### src/rtl/tetris_pkg.sv
// ---------------------------------------------------------------------------
// tetris_pkg
// Shared definitions for the Tetris playfield engine.
//   state_e  : control states of the playfield sequencer
//   CODE_W   : width of one stored cell colour code (0 = empty)
//   MAX_BPP  : widest pixel the palette helper can produce
//   palette(): maps a colour code to a packed {R,G,B} pixel of bpc-bit channels
// ---------------------------------------------------------------------------
package tetris_pkg;

  typedef enum logic [2:0] {
    SPAWN,
    FALL,
    LOCK,
    CHECK,
    SHIFT,
    OVER
  } state_e;

  localparam int CODE_W  = 2;
  localparam int MAX_BPP = 48;

  // Red sits in the top channel, blue in the bottom one. Callers keep the
  // low BPP bits of the result.
  function automatic logic [MAX_BPP-1:0] palette(input logic [CODE_W-1:0] code,
                                                 input int bpc);
    logic [MAX_BPP-1:0] full;
    full = (MAX_BPP'(1) << bpc) - MAX_BPP'(1);
    case (code)
      2'd1:    palette = full << (2 * bpc);
      2'd2:    palette = full << bpc;
      2'd3:    palette = full;
      default: palette = '0;
    endcase
  endfunction

endpackage

### src/rtl/tetris_field_if.sv
// ---------------------------------------------------------------------------
// tetris_field_if
// Player, video-timing and render-lookup signals of the playfield engine.
//   i_newframe        : one-cycle pulse per video frame
//   i_x, i_y          : cell coordinate looked up by the renderer
//   i_left/right/drop : one-cycle move requests
//   o_pixel           : registered colour of cell (i_x, i_y)
//   o_lines, o_level  : cleared-row count and derived level
//   o_game_over       : high once no block can spawn
// master = the player / renderer side, slave = the playfield engine.
// ---------------------------------------------------------------------------
interface tetris_field_if #(
  parameter int COLS = 10,
  parameter int ROWS = 16,
  parameter int BPP  = 24
);

  localparam int XW = $clog2(COLS);
  localparam int YW = $clog2(ROWS);

  logic           i_newframe;
  logic [XW-1:0]  i_x;
  logic [YW-1:0]  i_y;
  logic           i_left;
  logic           i_right;
  logic           i_drop;
  logic [BPP-1:0] o_pixel;
  logic [15:0]    o_lines;
  logic [7:0]     o_level;
  logic           o_game_over;

  modport master (
    output i_newframe, i_x, i_y, i_left, i_right, i_drop,
    input  o_pixel, o_lines, o_level, o_game_over
  );

  modport slave (
    input  i_newframe, i_x, i_y, i_left, i_right, i_drop,
    output o_pixel, o_lines, o_level, o_game_over
  );

endinterface

### src/rtl/tetris_gravity.sv
// ---------------------------------------------------------------------------
// tetris_gravity
// Frame counter that paces the falling block.
//   clk_i, rst_n_i : clock and asynchronous active-low reset
//   enable_i       : high while a block is falling; counter holds otherwise
//   newframe_i     : one-cycle frame pulse
//   level_i        : current level, shortens the gravity period
//   step_o         : combinational pulse on the frame that moves the block
// The period is max(1, BASE_DELAY - level) frames.
// ---------------------------------------------------------------------------
module tetris_gravity #(
  parameter int BASE_DELAY = 100
) (
  input  logic       clk_i,
  input  logic       rst_n_i,
  input  logic       enable_i,
  input  logic       newframe_i,
  input  logic [7:0] level_i,
  output logic       step_o
);

  // The counter never exceeds BASE_DELAY-1 because it clears on the step.
  localparam int CW = (BASE_DELAY < 2) ? 1 : $clog2(BASE_DELAY);

  logic [CW-1:0] frameCnt_q;
  logic [31:0]   delay;

  // Level-dependent period, clamped so gravity never stops.
  always_comb begin
    if (32'(level_i) + 32'd1 >= 32'(BASE_DELAY)) begin
      delay = 32'd1;
    end else begin
      delay = 32'(BASE_DELAY) - 32'(level_i);
    end
  end

  // ">=" rather than "==" so a level-up that shortens the period while the
  // counter is already past it still fires on the next frame.
  assign step_o = enable_i && newframe_i &&
                  (32'(frameCnt_q) + 32'd1 >= delay);

  // Count frames while falling; restart the count on every gravity step.
  always_ff @(posedge clk_i or negedge rst_n_i) begin
    if (!rst_n_i) begin
      frameCnt_q <= '0;
    end else if (enable_i && newframe_i) begin
      frameCnt_q <= step_o ? '0 : frameCnt_q + 1'b1;
    end
  end

endmodule

### src/rtl/tetris_field.sv
// ---------------------------------------------------------------------------
// tetris_field
// Tetris playfield engine: a COLS x ROWS map of 2-bit colour codes with one
// falling single-cell block, line clearing with compaction, a line/level
// count and a registered per-cell colour lookup for the tile renderer.
//   i_pixclk : sole clock
//   i_rst_n  : asynchronous active-low reset
//   bus      : tetris_field_if slave (moves, frame pulse, lookup, status)
// Row 0 is the top of the board. Each row is packed as COLS codes, column c
// in bits [2c+1:2c].
// ---------------------------------------------------------------------------
module tetris_field
  import tetris_pkg::*;
#(
  parameter int COLS            = 10,
  parameter int ROWS            = 16,
  parameter int BPP             = 24,
  parameter int BASE_DELAY      = 100,
  parameter int LINES_PER_LEVEL = 8
) (
  input  logic          i_pixclk,
  input  logic          i_rst_n,
  tetris_field_if.slave bus
);

  localparam int XW  = $clog2(COLS);
  localparam int YW  = $clog2(ROWS);
  localparam int RW  = COLS * CODE_W;
  localparam int BPC = BPP / 3;
  localparam int LSH = $clog2(LINES_PER_LEVEL);

  localparam logic [XW-1:0] MID_X  = XW'(COLS / 2);
  localparam logic [XW-1:0] LAST_X = XW'(COLS - 1);
  localparam logic [YW-1:0] LAST_Y = YW'(ROWS - 1);

  state_e             state_q;
  logic [RW-1:0]      board_q [ROWS];
  logic [XW-1:0]      fx_q;
  logic [YW-1:0]      fy_q;
  logic [CODE_W-1:0]  fc_q;
  logic [YW-1:0]      scan_q;
  logic [YW-1:0]      shift_q;
  logic [15:0]        lines_q;
  logic [7:0]         level_q;
  logic               gameOver_q;
  logic [BPP-1:0]     pixel_q;
  logic [BPP-1:0]     pixel_d;

  logic               inFall;
  logic               gravStep;
  logic               stepReq;
  logic               atBottom;
  logic               belowOcc;
  logic               leftOk;
  logic               rightOk;
  logic               spawnOcc;
  logic               scanFull;
  logic [YW-1:0]      belowY;
  logic [XW-1:0]      leftX;
  logic [XW-1:0]      rightX;
  logic [15:0]        linesInc;
  logic [15:0]        levelWide;
  logic [7:0]         levelNext;
  logic               inRange;
  logic [CODE_W-1:0]  pixCode;
  logic [MAX_BPP-1:0] palWide;

  function automatic logic [CODE_W-1:0] cellOf(input logic [RW-1:0] row,
                                               input logic [XW-1:0] x);
    int idx;
    idx = int'(x) * CODE_W;
    return row[idx +: CODE_W];
  endfunction

  assign inFall = (state_q == FALL);

  tetris_gravity #(
    .BASE_DELAY (BASE_DELAY)
  ) uGravity (
    .clk_i      (i_pixclk),
    .rst_n_i    (i_rst_n),
    .enable_i   (inFall),
    .newframe_i (bus.i_newframe),
    .level_i    (level_q),
    .step_o     (gravStep)
  );

  // Neighbour lookups around the falling block. Indices are clamped at the
  // board edges so no lookup ever leaves the array; the edge flags then
  // veto the move.
  assign atBottom = (fy_q == LAST_Y);
  assign belowY   = atBottom ? fy_q : fy_q + 1'b1;
  assign leftX    = (fx_q == '0) ? fx_q : fx_q - 1'b1;
  assign rightX   = (fx_q == LAST_X) ? fx_q : fx_q + 1'b1;
  assign belowOcc = (cellOf(board_q[belowY], fx_q) != '0);
  assign leftOk   = (fx_q != '0) && (cellOf(board_q[fy_q], leftX) == '0);
  assign rightOk  = (fx_q != LAST_X) && (cellOf(board_q[fy_q], rightX) == '0);
  assign spawnOcc = (cellOf(board_q[0], MID_X) != '0);
  assign stepReq  = gravStep || bus.i_drop;

  // A row is full when none of its cells holds the empty code.
  always_comb begin
    scanFull = 1'b1;
    for (int c = 0; c < COLS; c++) begin
      if (board_q[scan_q][c*CODE_W +: CODE_W] == '0) begin
        scanFull = 1'b0;
      end
    end
  end

  // Line count saturates; level follows it with its own saturation.
  always_comb begin
    linesInc  = (lines_q == 16'hFFFF) ? lines_q : lines_q + 16'd1;
    levelWide = linesInc >> LSH;
    levelNext = (levelWide > 16'd255) ? 8'hFF : levelWide[7:0];
  end

  // Render lookup: the falling block overlays the board only while it is
  // actually falling, and coordinates beyond the board read as black.
  always_comb begin
    inRange = (int'(bus.i_x) < COLS) && (int'(bus.i_y) < ROWS);
    pixCode = '0;
    if (inRange) begin
      if (inFall && (bus.i_x == fx_q) && (bus.i_y == fy_q)) begin
        pixCode = fc_q;
      end else begin
        pixCode = cellOf(board_q[bus.i_y], bus.i_x);
      end
    end
    palWide = palette(pixCode, BPC);
    pixel_d = palWide[BPP-1:0];
  end

  // Playfield sequencer. Compaction walks from the cleared row up to row 1,
  // pulling each row down one cycle at a time, then blanks row 0 and goes
  // back to CHECK on the same row, which now holds what used to sit above.
  always_ff @(posedge i_pixclk or negedge i_rst_n) begin
    if (!i_rst_n) begin
      state_q    <= SPAWN;
      for (int r = 0; r < ROWS; r++) begin
        board_q[r] <= '0;
      end
      fx_q       <= '0;
      fy_q       <= '0;
      fc_q       <= '0;
      scan_q     <= '0;
      shift_q    <= '0;
      lines_q    <= '0;
      level_q    <= '0;
      gameOver_q <= 1'b0;
    end else begin
      case (state_q)
        SPAWN: begin
          fx_q <= MID_X;
          fy_q <= '0;
          fc_q <= (fc_q == 2'd3) ? 2'd1 : fc_q + 2'd1;
          if (spawnOcc) begin
            state_q    <= OVER;
            gameOver_q <= 1'b1;
          end else begin
            state_q <= FALL;
          end
        end
        FALL: begin
          if (stepReq) begin
            if (atBottom || belowOcc) begin
              state_q <= LOCK;
            end else begin
              fy_q <= fy_q + 1'b1;
            end
          end else if (bus.i_left && !bus.i_right) begin
            if (leftOk) begin
              fx_q <= leftX;
            end
          end else if (bus.i_right && !bus.i_left) begin
            if (rightOk) begin
              fx_q <= rightX;
            end
          end
        end
        LOCK: begin
          board_q[fy_q][int'(fx_q)*CODE_W +: CODE_W] <= fc_q;
          scan_q  <= fy_q;
          state_q <= CHECK;
        end
        CHECK: begin
          if (scanFull) begin
            shift_q <= scan_q;
            state_q <= SHIFT;
          end else begin
            state_q <= SPAWN;
          end
        end
        SHIFT: begin
          if (shift_q != '0) begin
            board_q[shift_q] <= board_q[shift_q - 1'b1];
            shift_q          <= shift_q - 1'b1;
          end else begin
            board_q[0] <= '0;
            lines_q    <= linesInc;
            level_q    <= levelNext;
            state_q    <= CHECK;
          end
        end
        OVER: begin
          state_q <= OVER;
        end
        default: begin
          state_q <= SPAWN;
        end
      endcase
    end
  end

  // Registered render output, one cycle behind the lookup coordinate.
  always_ff @(posedge i_pixclk or negedge i_rst_n) begin
    if (!i_rst_n) begin
      pixel_q <= '0;
    end else begin
      pixel_q <= pixel_d;
    end
  end

  assign bus.o_pixel     = pixel_q;
  assign bus.o_lines     = lines_q;
  assign bus.o_level     = level_q;
  assign bus.o_game_over = gameOver_q;

endmodule
### src/flat_wrapper.sv
// flat-port wrapper written by rule: the top's interface ports become plain ports
module tetris_field_flat import tetris_pkg::*;
#(
  parameter int COLS            = 10,
  parameter int ROWS            = 16,
  parameter int BPP             = 24,
  parameter int BASE_DELAY      = 100,
  parameter int LINES_PER_LEVEL = 8
)
  (i_pixclk, i_rst_n, bus_i_newframe, bus_i_x, bus_i_y, bus_i_left, bus_i_right, bus_i_drop, bus_o_pixel, bus_o_lines, bus_o_level, bus_o_game_over);
  tetris_field_if #(.COLS(COLS), .ROWS(ROWS), .BPP(BPP)) bus_i ();
  input  logic i_pixclk;
  input  logic i_rst_n;
  input wire logic [$bits(bus_i.i_newframe)-1:0] bus_i_newframe;
  input wire logic [$bits(bus_i.i_x)-1:0] bus_i_x;
  input wire logic [$bits(bus_i.i_y)-1:0] bus_i_y;
  input wire logic [$bits(bus_i.i_left)-1:0] bus_i_left;
  input wire logic [$bits(bus_i.i_right)-1:0] bus_i_right;
  input wire logic [$bits(bus_i.i_drop)-1:0] bus_i_drop;
  output wire logic [$bits(bus_i.o_pixel)-1:0] bus_o_pixel;
  output wire logic [$bits(bus_i.o_lines)-1:0] bus_o_lines;
  output wire logic [$bits(bus_i.o_level)-1:0] bus_o_level;
  output wire logic [$bits(bus_i.o_game_over)-1:0] bus_o_game_over;
  assign bus_i.i_newframe = bus_i_newframe;
  assign bus_i.i_x = bus_i_x;
  assign bus_i.i_y = bus_i_y;
  assign bus_i.i_left = bus_i_left;
  assign bus_i.i_right = bus_i_right;
  assign bus_i.i_drop = bus_i_drop;
  assign bus_o_pixel = bus_i.o_pixel;
  assign bus_o_lines = bus_i.o_lines;
  assign bus_o_level = bus_i.o_level;
  assign bus_o_game_over = bus_i.o_game_over;
  tetris_field #(.COLS(COLS), .ROWS(ROWS), .BPP(BPP), .BASE_DELAY(BASE_DELAY), .LINES_PER_LEVEL(LINES_PER_LEVEL)) u_core (.i_pixclk(i_pixclk), .i_rst_n(i_rst_n), .bus(bus_i));
endmodule
### config.mk
export PLATFORM = asap7
export DESIGN_NAME = tetris_field_flat
export DESIGN_NICKNAME = d
export VERILOG_FILES = /design/src/rtl/tetris_pkg.sv /design/src/rtl/tetris_field_if.sv /design/src/rtl/tetris_gravity.sv /design/src/rtl/tetris_field.sv /design/src/flat_wrapper.sv
export SDC_FILE = /design/constraint.sdc
export NUM_CORES = 2
export LEC_CHECK = 0
export ABC_AREA = 1
export BUFFER_PORTS_ARGS = -buffer_cell BUFx2_ASAP7_75t_R
export CAP_MARGIN = 20
export CORE_MARGIN = 1.2
export CORE_UTILIZATION = 32
export CORNER = BC
export DETAILED_ROUTE_END_ITERATION = 8
export GPL_ROUTABILITY_DRIVEN = 0
export MAX_ROUTING_LAYER = M5
export PLACE_DENSITY = 0.54
export REMOVE_ABC_BUFFERS = 1
export SETUP_SLACK_MARGIN = 30.0
export SYNTH_ARGS = -nofsm -noshare
export SYNTH_HDL_FRONTEND = slang
export SYNTH_SLANG_ARGS = --single-unit
### constraint.sdc
# times in ps, capacitances in fF
create_clock -name i_pixclk -period 460 [get_ports i_pixclk]
set_input_delay 46 -clock i_pixclk [delete_from_list [all_inputs] [get_ports i_pixclk]]
set_output_delay 46 -clock i_pixclk [all_outputs]
set_load 3 [all_outputs]
Word-level counts from Yosys, hierarchy flattened:

Cells that the tools add are included.

* add/subtract/negate cells: 11
* $lt $le $gt $ge: 12
* equality and inequality tests: 25
* shift operators: 6
* muxes and demuxes: 63
* bitwise gates (word level): 8
* reduce and logical (&&, ||, !) cells: 43

Operators with widths (number)
* bitwise mux 320 bit: 2
* case mux 320 bit (2 select lines): 1
* binary-select mux 20 bit (select 4 bit): 5
* 2-to-1 mux 300 bit: 1
* 2-to-1 mux 20 bit: 13
* demux 20 bit (select 4 bit): 2
* indexed part select 20 x 6 -> 2 bit: 4
* case mux 24 bit (3 select lines): 1
* 2-to-1 mux 4 bit: 12
* negator 5 -> 33 bit: 1
* variable shift 2 x 33 -> 20 bit, first input constant: 1
* indexed part select 2 x 33 -> 20 bit: 1
* >= comparator 32 x 7 -> 1 bit, second input constant: 1
* >= comparator 8 x 32 -> 1 bit: 1
* 2-to-1 mux 32 bit: 1
* >= comparator 5 bit, second input constant: 6
* inverter 4 -> 5 bit: 6
* logical NOT 2 bit: 12
* case mux 4 bit (2 select lines): 3
* case mux 3 bit (6 select lines): 1
* adder 16 x 1 -> 16 bit, second input constant: 1
* equality test 16 bit, second input constant: 1
* 2-to-1 mux 16 bit: 1
* 2-to-1 mux 3 bit: 5
* 36 further kinds: 85

* register bits: 397
* output and inout port bits: 49
* logic and storage cells: 196

Logic depth before layout (Yosys ltp):

* depth after elaboration: 17
* mapped depth: 20
* mapped depth without buffers: 19

Modules after synthesis:

From an unflattened synthesis, not the netlist that was laid out.

* cells, all modules: 5307
* area, all modules: 598.859 µm²

Modules (own cells, without submodules)
* tetris_field: instances 1, cells an instance 5188, area an instance 584.745 µm²
* tetris_gravity: instances 1, cells an instance 119, area an instance 14.113 µm²

Worst setup path before layout:

Ideal clock, no wire load.

* path type: register -> register
* start point: reg u_core.level_q[4] (netlist: u_core.bus.o_level[4])
* end point: reg u_core.fx_q[0]
* arrival: 321.9 ps
* slack: 123.1 ps
* cell stages (with the launch flop): 17
* path buffers: 0
* period minus slack after synthesis: 336.9 ps
* path through: DFFASRHQNx1 INVx1 OR4x1 AOI21x1 OAI21x1 AO21x1 FAx1 AO21x1 INVx1 OAI21x1 OAI21x1 AOI21x1 OAI21x1 AOI21x1 AOI21x1 NAND2x1 NAND2x1

* cells in the longest elaborated chain, start to end: 8

RTL lines
* start, declared: RTL line tetris_field.sv:44 `logic [7:0] level_q;`
* start signal, assigned: RTL line tetris_field.sv:201 `level_q <= levelNext;`
* adder 8 x 1 -> 9 bit: RTL line tetris_gravity.sv:30 `if (32'(level_i) + 32'd1 >= 32'(BASE_DELAY)) begin`
* >= comparator 32 x 7 -> 1 bit: RTL line tetris_gravity.sv:30
* 2-to-1 mux 32 bit (*): RTL line tetris_gravity.sv:30
* >= comparator 8 x 32 -> 1 bit (*): RTL line tetris_gravity.sv:40 `(32'(frameCnt_q) + 32'd1 >= delay);`
* logical AND 1 bit (*): RTL line tetris_gravity.sv:39 `assign step_o = enable_i && newframe_i &&`
* logical OR 1 bit (*): RTL line tetris_field.sv:99 `assign stepReq = gravStep || bus.i_drop;`
* inequality test 2 bit (no source line) (*)
* AND reduction 5 bit (no source line) (*)
* end signal, assigned: RTL line tetris_field.sv:173 `fx_q <= leftX;`
* end signal, assigned: RTL line tetris_field.sv:177 `fx_q <= rightX;`
* end, declared: RTL line tetris_field.sv:38 `logic [XW-1:0] fx_q;`

Every way passes the cells marked *; elsewhere a longest branch is shown, timed or not.
A chain may end at the register's enable or synchronous reset.

Worst setup path after layout:

* start point: reg u_core.fy_q[1]
* end point: reg u_core.fy_q[1]

* cells in the longest elaborated chain, start to end: 11

RTL lines
* start, declared: RTL line tetris_field.sv:39 `logic [YW-1:0] fy_q;`
* start signal, assigned: RTL line tetris_field.sv:169 `fy_q <= fy_q + 1'b1;`
* adder 4 x 1 -> 4 bit or equality test 4 bit (tied branches): RTL line tetris_field.sv:92, tetris_field.sv:169, tetris_field.sv:91
* 2-to-1 mux 4 bit: RTL line tetris_field.sv:92 `assign belowY = atBottom ? fy_q : fy_q + 1'b1;`
* inverter 4 -> 5 bit (implied by the code): RTL line tetris_field.sv:95 `assign belowOcc = (cellOf(board_q[belowY], fx_q) != '0);`
* binary-select mux 20 bit (select 4 bit): RTL line tetris_field.sv:95
* 2-to-1 mux 20 bit (implied by the code) (2 in series): RTL line tetris_field.sv:95
* indexed part select 20 x 6 -> 2 bit: RTL line tetris_field.sv:72 `return row[idx +: CODE_W];`
* nonzero test 2 bit: RTL line tetris_field.sv:95
* logical OR 1 bit: RTL line tetris_field.sv:166 `if (atBottom || belowOcc) begin`
* inequality test 2 bit (no source line)
* AND reduction 3 bit (no source line)

Parallel ways exist; a longest one is shown, timed or not. The select of a mux whose other input is x is not followed.

==> out/metrics.yaml <==
min_path:
  hp-class: "in -> async"
yosys:
  synth_common_cells: "AO21x1, INVx1, NOR2x1"
  ys.flop_type: "DFFASRHQNx1"
  synth-async-reset-ratio_pct: 100
  synth_simple_gate_area_share_pct: 21.4
  synth_area_leaders: "DFFASRHQNx1, AO21x1, OA21x2"
  ys_ff_latch: 376
  syn-cell-area_um2: 575
  synth_fa_ha_area_share_pct: 0.0355
  avgSynthCellArea_um2: 0.113
  ys_seq_area_share_pct: 24.8
  synth_comb_area_leader: "compound AO/OA/AOI/OAI gates"
  synth.most_common_cell: "AO21x1"
  synth_warnings: 1
  synthCells: 5068
  netlist.area_leader.share_pct: 24.8
  yosysTopAreaCell: "DFFASRHQNx1"
  synthXorXnorAreaFrac_pct: 0.865
  yosysUniqueCellTypes: 43
  synth_compound_area_share_pct: 42.5
worst_setup_path:
  r2r_start: "u_core.fy_q[1]"
  critPathArrivalTime_ps: 486
  worstPathMaxFanout: 24
  cp-end-kind: "flip-flop"
  reg2regPathDepth: 16
  cp.required_ps: 528
  worstSetupPathType: "reg -> reg"
  regToRegSetupSlack_ps: 42
  r2r_end: "u_core.fy_q[1]"
  startpoint_type: "flip-flop"
floorplanning:
  start_util_pct: 32.2
  ios: 63
  core_um2: 1780
  rows: 156
  die_h_um: 44.8
  die_area_um2: 2010
  fp.dieW_um: 44.8
clock_network:
  clkSlewWorstSetupHoldPaths_ps: 17
  clock-root-buffer: "BUFx8"
  cts_max_level: 1
  tritoncts: "done"
  numCtsBuffers: 25
  clock-sinks: 376
  clock_latency_ps: 84
  cts_buffer_depth: 3
sta:
  layout_setup_ws_ps: 42.1
  clock.fmax_mhz: 2390
  slew_headroom_pct: 14.1
  finalHoldViolations: 0
  setup_violations: 0
  whs_ps: 5.93
  finClkSkew_ps: 10.5
  period_needed_ps: 418
  rsz0062_at_grt: "no"
  fin_crit_sh_pct: 90.8
  slew_violations: 0
  worst_slew_pin_slew_ps: 275
detailed_routing:
  wl_m3_um: 12400
  wl_m4_um: 4550
  drt-wirelength-per-cell_um: 4.64
  drcViolationCount: 0
  drt.antenna.violating_nets: 0
  wl_m2_um: 8670
  via_count: 56500
  drtPass1Iterations: 6
  viasPerCell: 9.91
  drt_iter0_drc: 1584
  finalWirelength_um: 26500
power_and_ir_drop:
  p_switching_uw: 4170
  p_int_uw: 2810
  p_sw_share_pct: 59.8
  ir_drop_v: 0.00839
  p_leak_uw: 0.354
  power_per_cell_area_nw_per_um2: 11600
  combPwrFrac_pct: 69.6
  power_frac_seq_pct: 14.4
  p_clk_share_pct: 16.0
global_route:
  grt_use_total_pct: 19.6
  grt.overflow.total: 0
  grt_pass1_vias: 43800
  grt_pass1_wl_um: 34800
  grt_max_degree: 87
place:
  port_buffers: 62
  dp_hpwl_um: 18800
  placed_cells: 5642
  place_area_um2: 592
  place_ws_ps: 50.6
layout:
  area_delta_synth_final_pct: 5.06
  fin_cells: 5699
  final_area_um2: 604
  nets: 5305
  drive_gt1_share_pct: 19.5
  diodes: 0
status:
  status: "complete, no violations"
run:
  maxCapViolCount: 0
metal layers:
layer  vias to the layer above  GRT usage, %  part of all wire (%)
M7                           -             -                     0
M6                           0             -                     0
M4                         649          6.09                    17
M5                           0          2.55                   3.1
M3                        6432          30.2                    47
M1                       17800             -                     -
M2                       31600          34.4                    33
critical path: stages, from the launching register on:
cell	delay (ps)
DFFASRHQNx1	50
BUFx3	27
NOR2x2	17
NAND2x2	15
NAND2x2	17
INVx2	11
BUFx6f	17
OA211x2	69
NAND2x1	10
NAND2x1	9
NAND2x1	13
AOI22x1	13
AOI21x1	16
NOR2x1	17
AOI21x1	22
NAND2x1	12
NAND2x1	10
cells by family (layout without fill, tap and decap cells):
| kind of cell | Yosys count | in the layout |
|---|---|---|
| other | 1 | 376 |
| AO/OA/AOI/OAI | 2275 | 2275 |
| AND/OR/NAND/NOR | 1342 | 1342 |
| flip-flops | 376 | 376 |
| buffers and inverters | 1042 | 907 |
| XOR/XNOR | 31 | 31 |
| adder cells (fa/ha/maj) | 1 | 1 |
power by group through the flow:
stage | logic (uW) | registers [uW] | clock network (uW)
2_1_floorplan | 3210 | 1030 | 0
3_3_place_gp | 4610 | 1030 | 0
3_5_place_dp | 4620 | 1030 | 0
4_1_cts | 4620 | 1010 | 1110
5_1_grt | 4840 | 1010 | 1150
6_report | 4860 | 1010 | 1110
worst max path at each step:
stage | from | to | slack [ps]
after detailed placement | u_core.fy_q[0] | u_core.fy_q[1] | 51
after global placement | u_core.fy_q[0] | u_core.fy_q[0] | 48
final | u_core.fy_q[1] | u_core.fy_q[1] | 42
after floorplan | u_core.fy_q[0] | u_core.fy_q[1] | -761
after global routing | u_core.fy_q[3] | u_core.fy_q[1] | 54
after CTS | u_core.fy_q[0] | u_core.fy_q[1] | 47
layout make-up:
class	count	area, um2
Timing Repair Buffer	240	22.5
Clock buffer	33	9.17
Sequential cell	376	143
Inverter	622	27.5
Clock inverter	12	1.31
Tap cell	391	11.4
Multi-Input combinational cell	3649	373
Fill cell	8870	1180
Tie cell	376	16.4
through the flow:
stage	TNS (ps)	total power [uW]	utilization, %
after floorplan	-37209	4240	-
after global placement	0	5640	33.2
after detailed placement	0	5640	33.2
after CTS	0	6740	33.8
after global routing	0	7000	33.9
final	0	6980	33.9
what timing repair did:
action / 4_1_cts / 5_1_grt
gates resized for setup: 0 / 0
setup endpoints to repair: 0 / 6
hold buffers: 3 / 0
hold endpoints to repair: 45 / 0
setup buffers: 0 / 8
cells in the final DEF (no fill, tap or decap), types with 198 or more instances in the layout:
cell type    instances
AO21x1             853
INVx1              610
NOR2x1             467
OA21x2             422
DFFASRHQNx1        376
TIEHIx1            376
NAND2x1            312
AND2x2             251
AO32x1             217
OAI21x1            198
state kept, by name, indices dropped and copies added, names as in the netlist, 4 cells and up:
name                        cells
u_core.board_q                320
u_core.bus.o_lines             16
u_core.bus.o_level              8
u_core.uGravity.frameCnt_q      7
u_core.fx_q                     4
u_core.fy_q                     4
u_core.scan_q                   4
u_core.shift_q                  4
(Power assumes the default switching activity.)
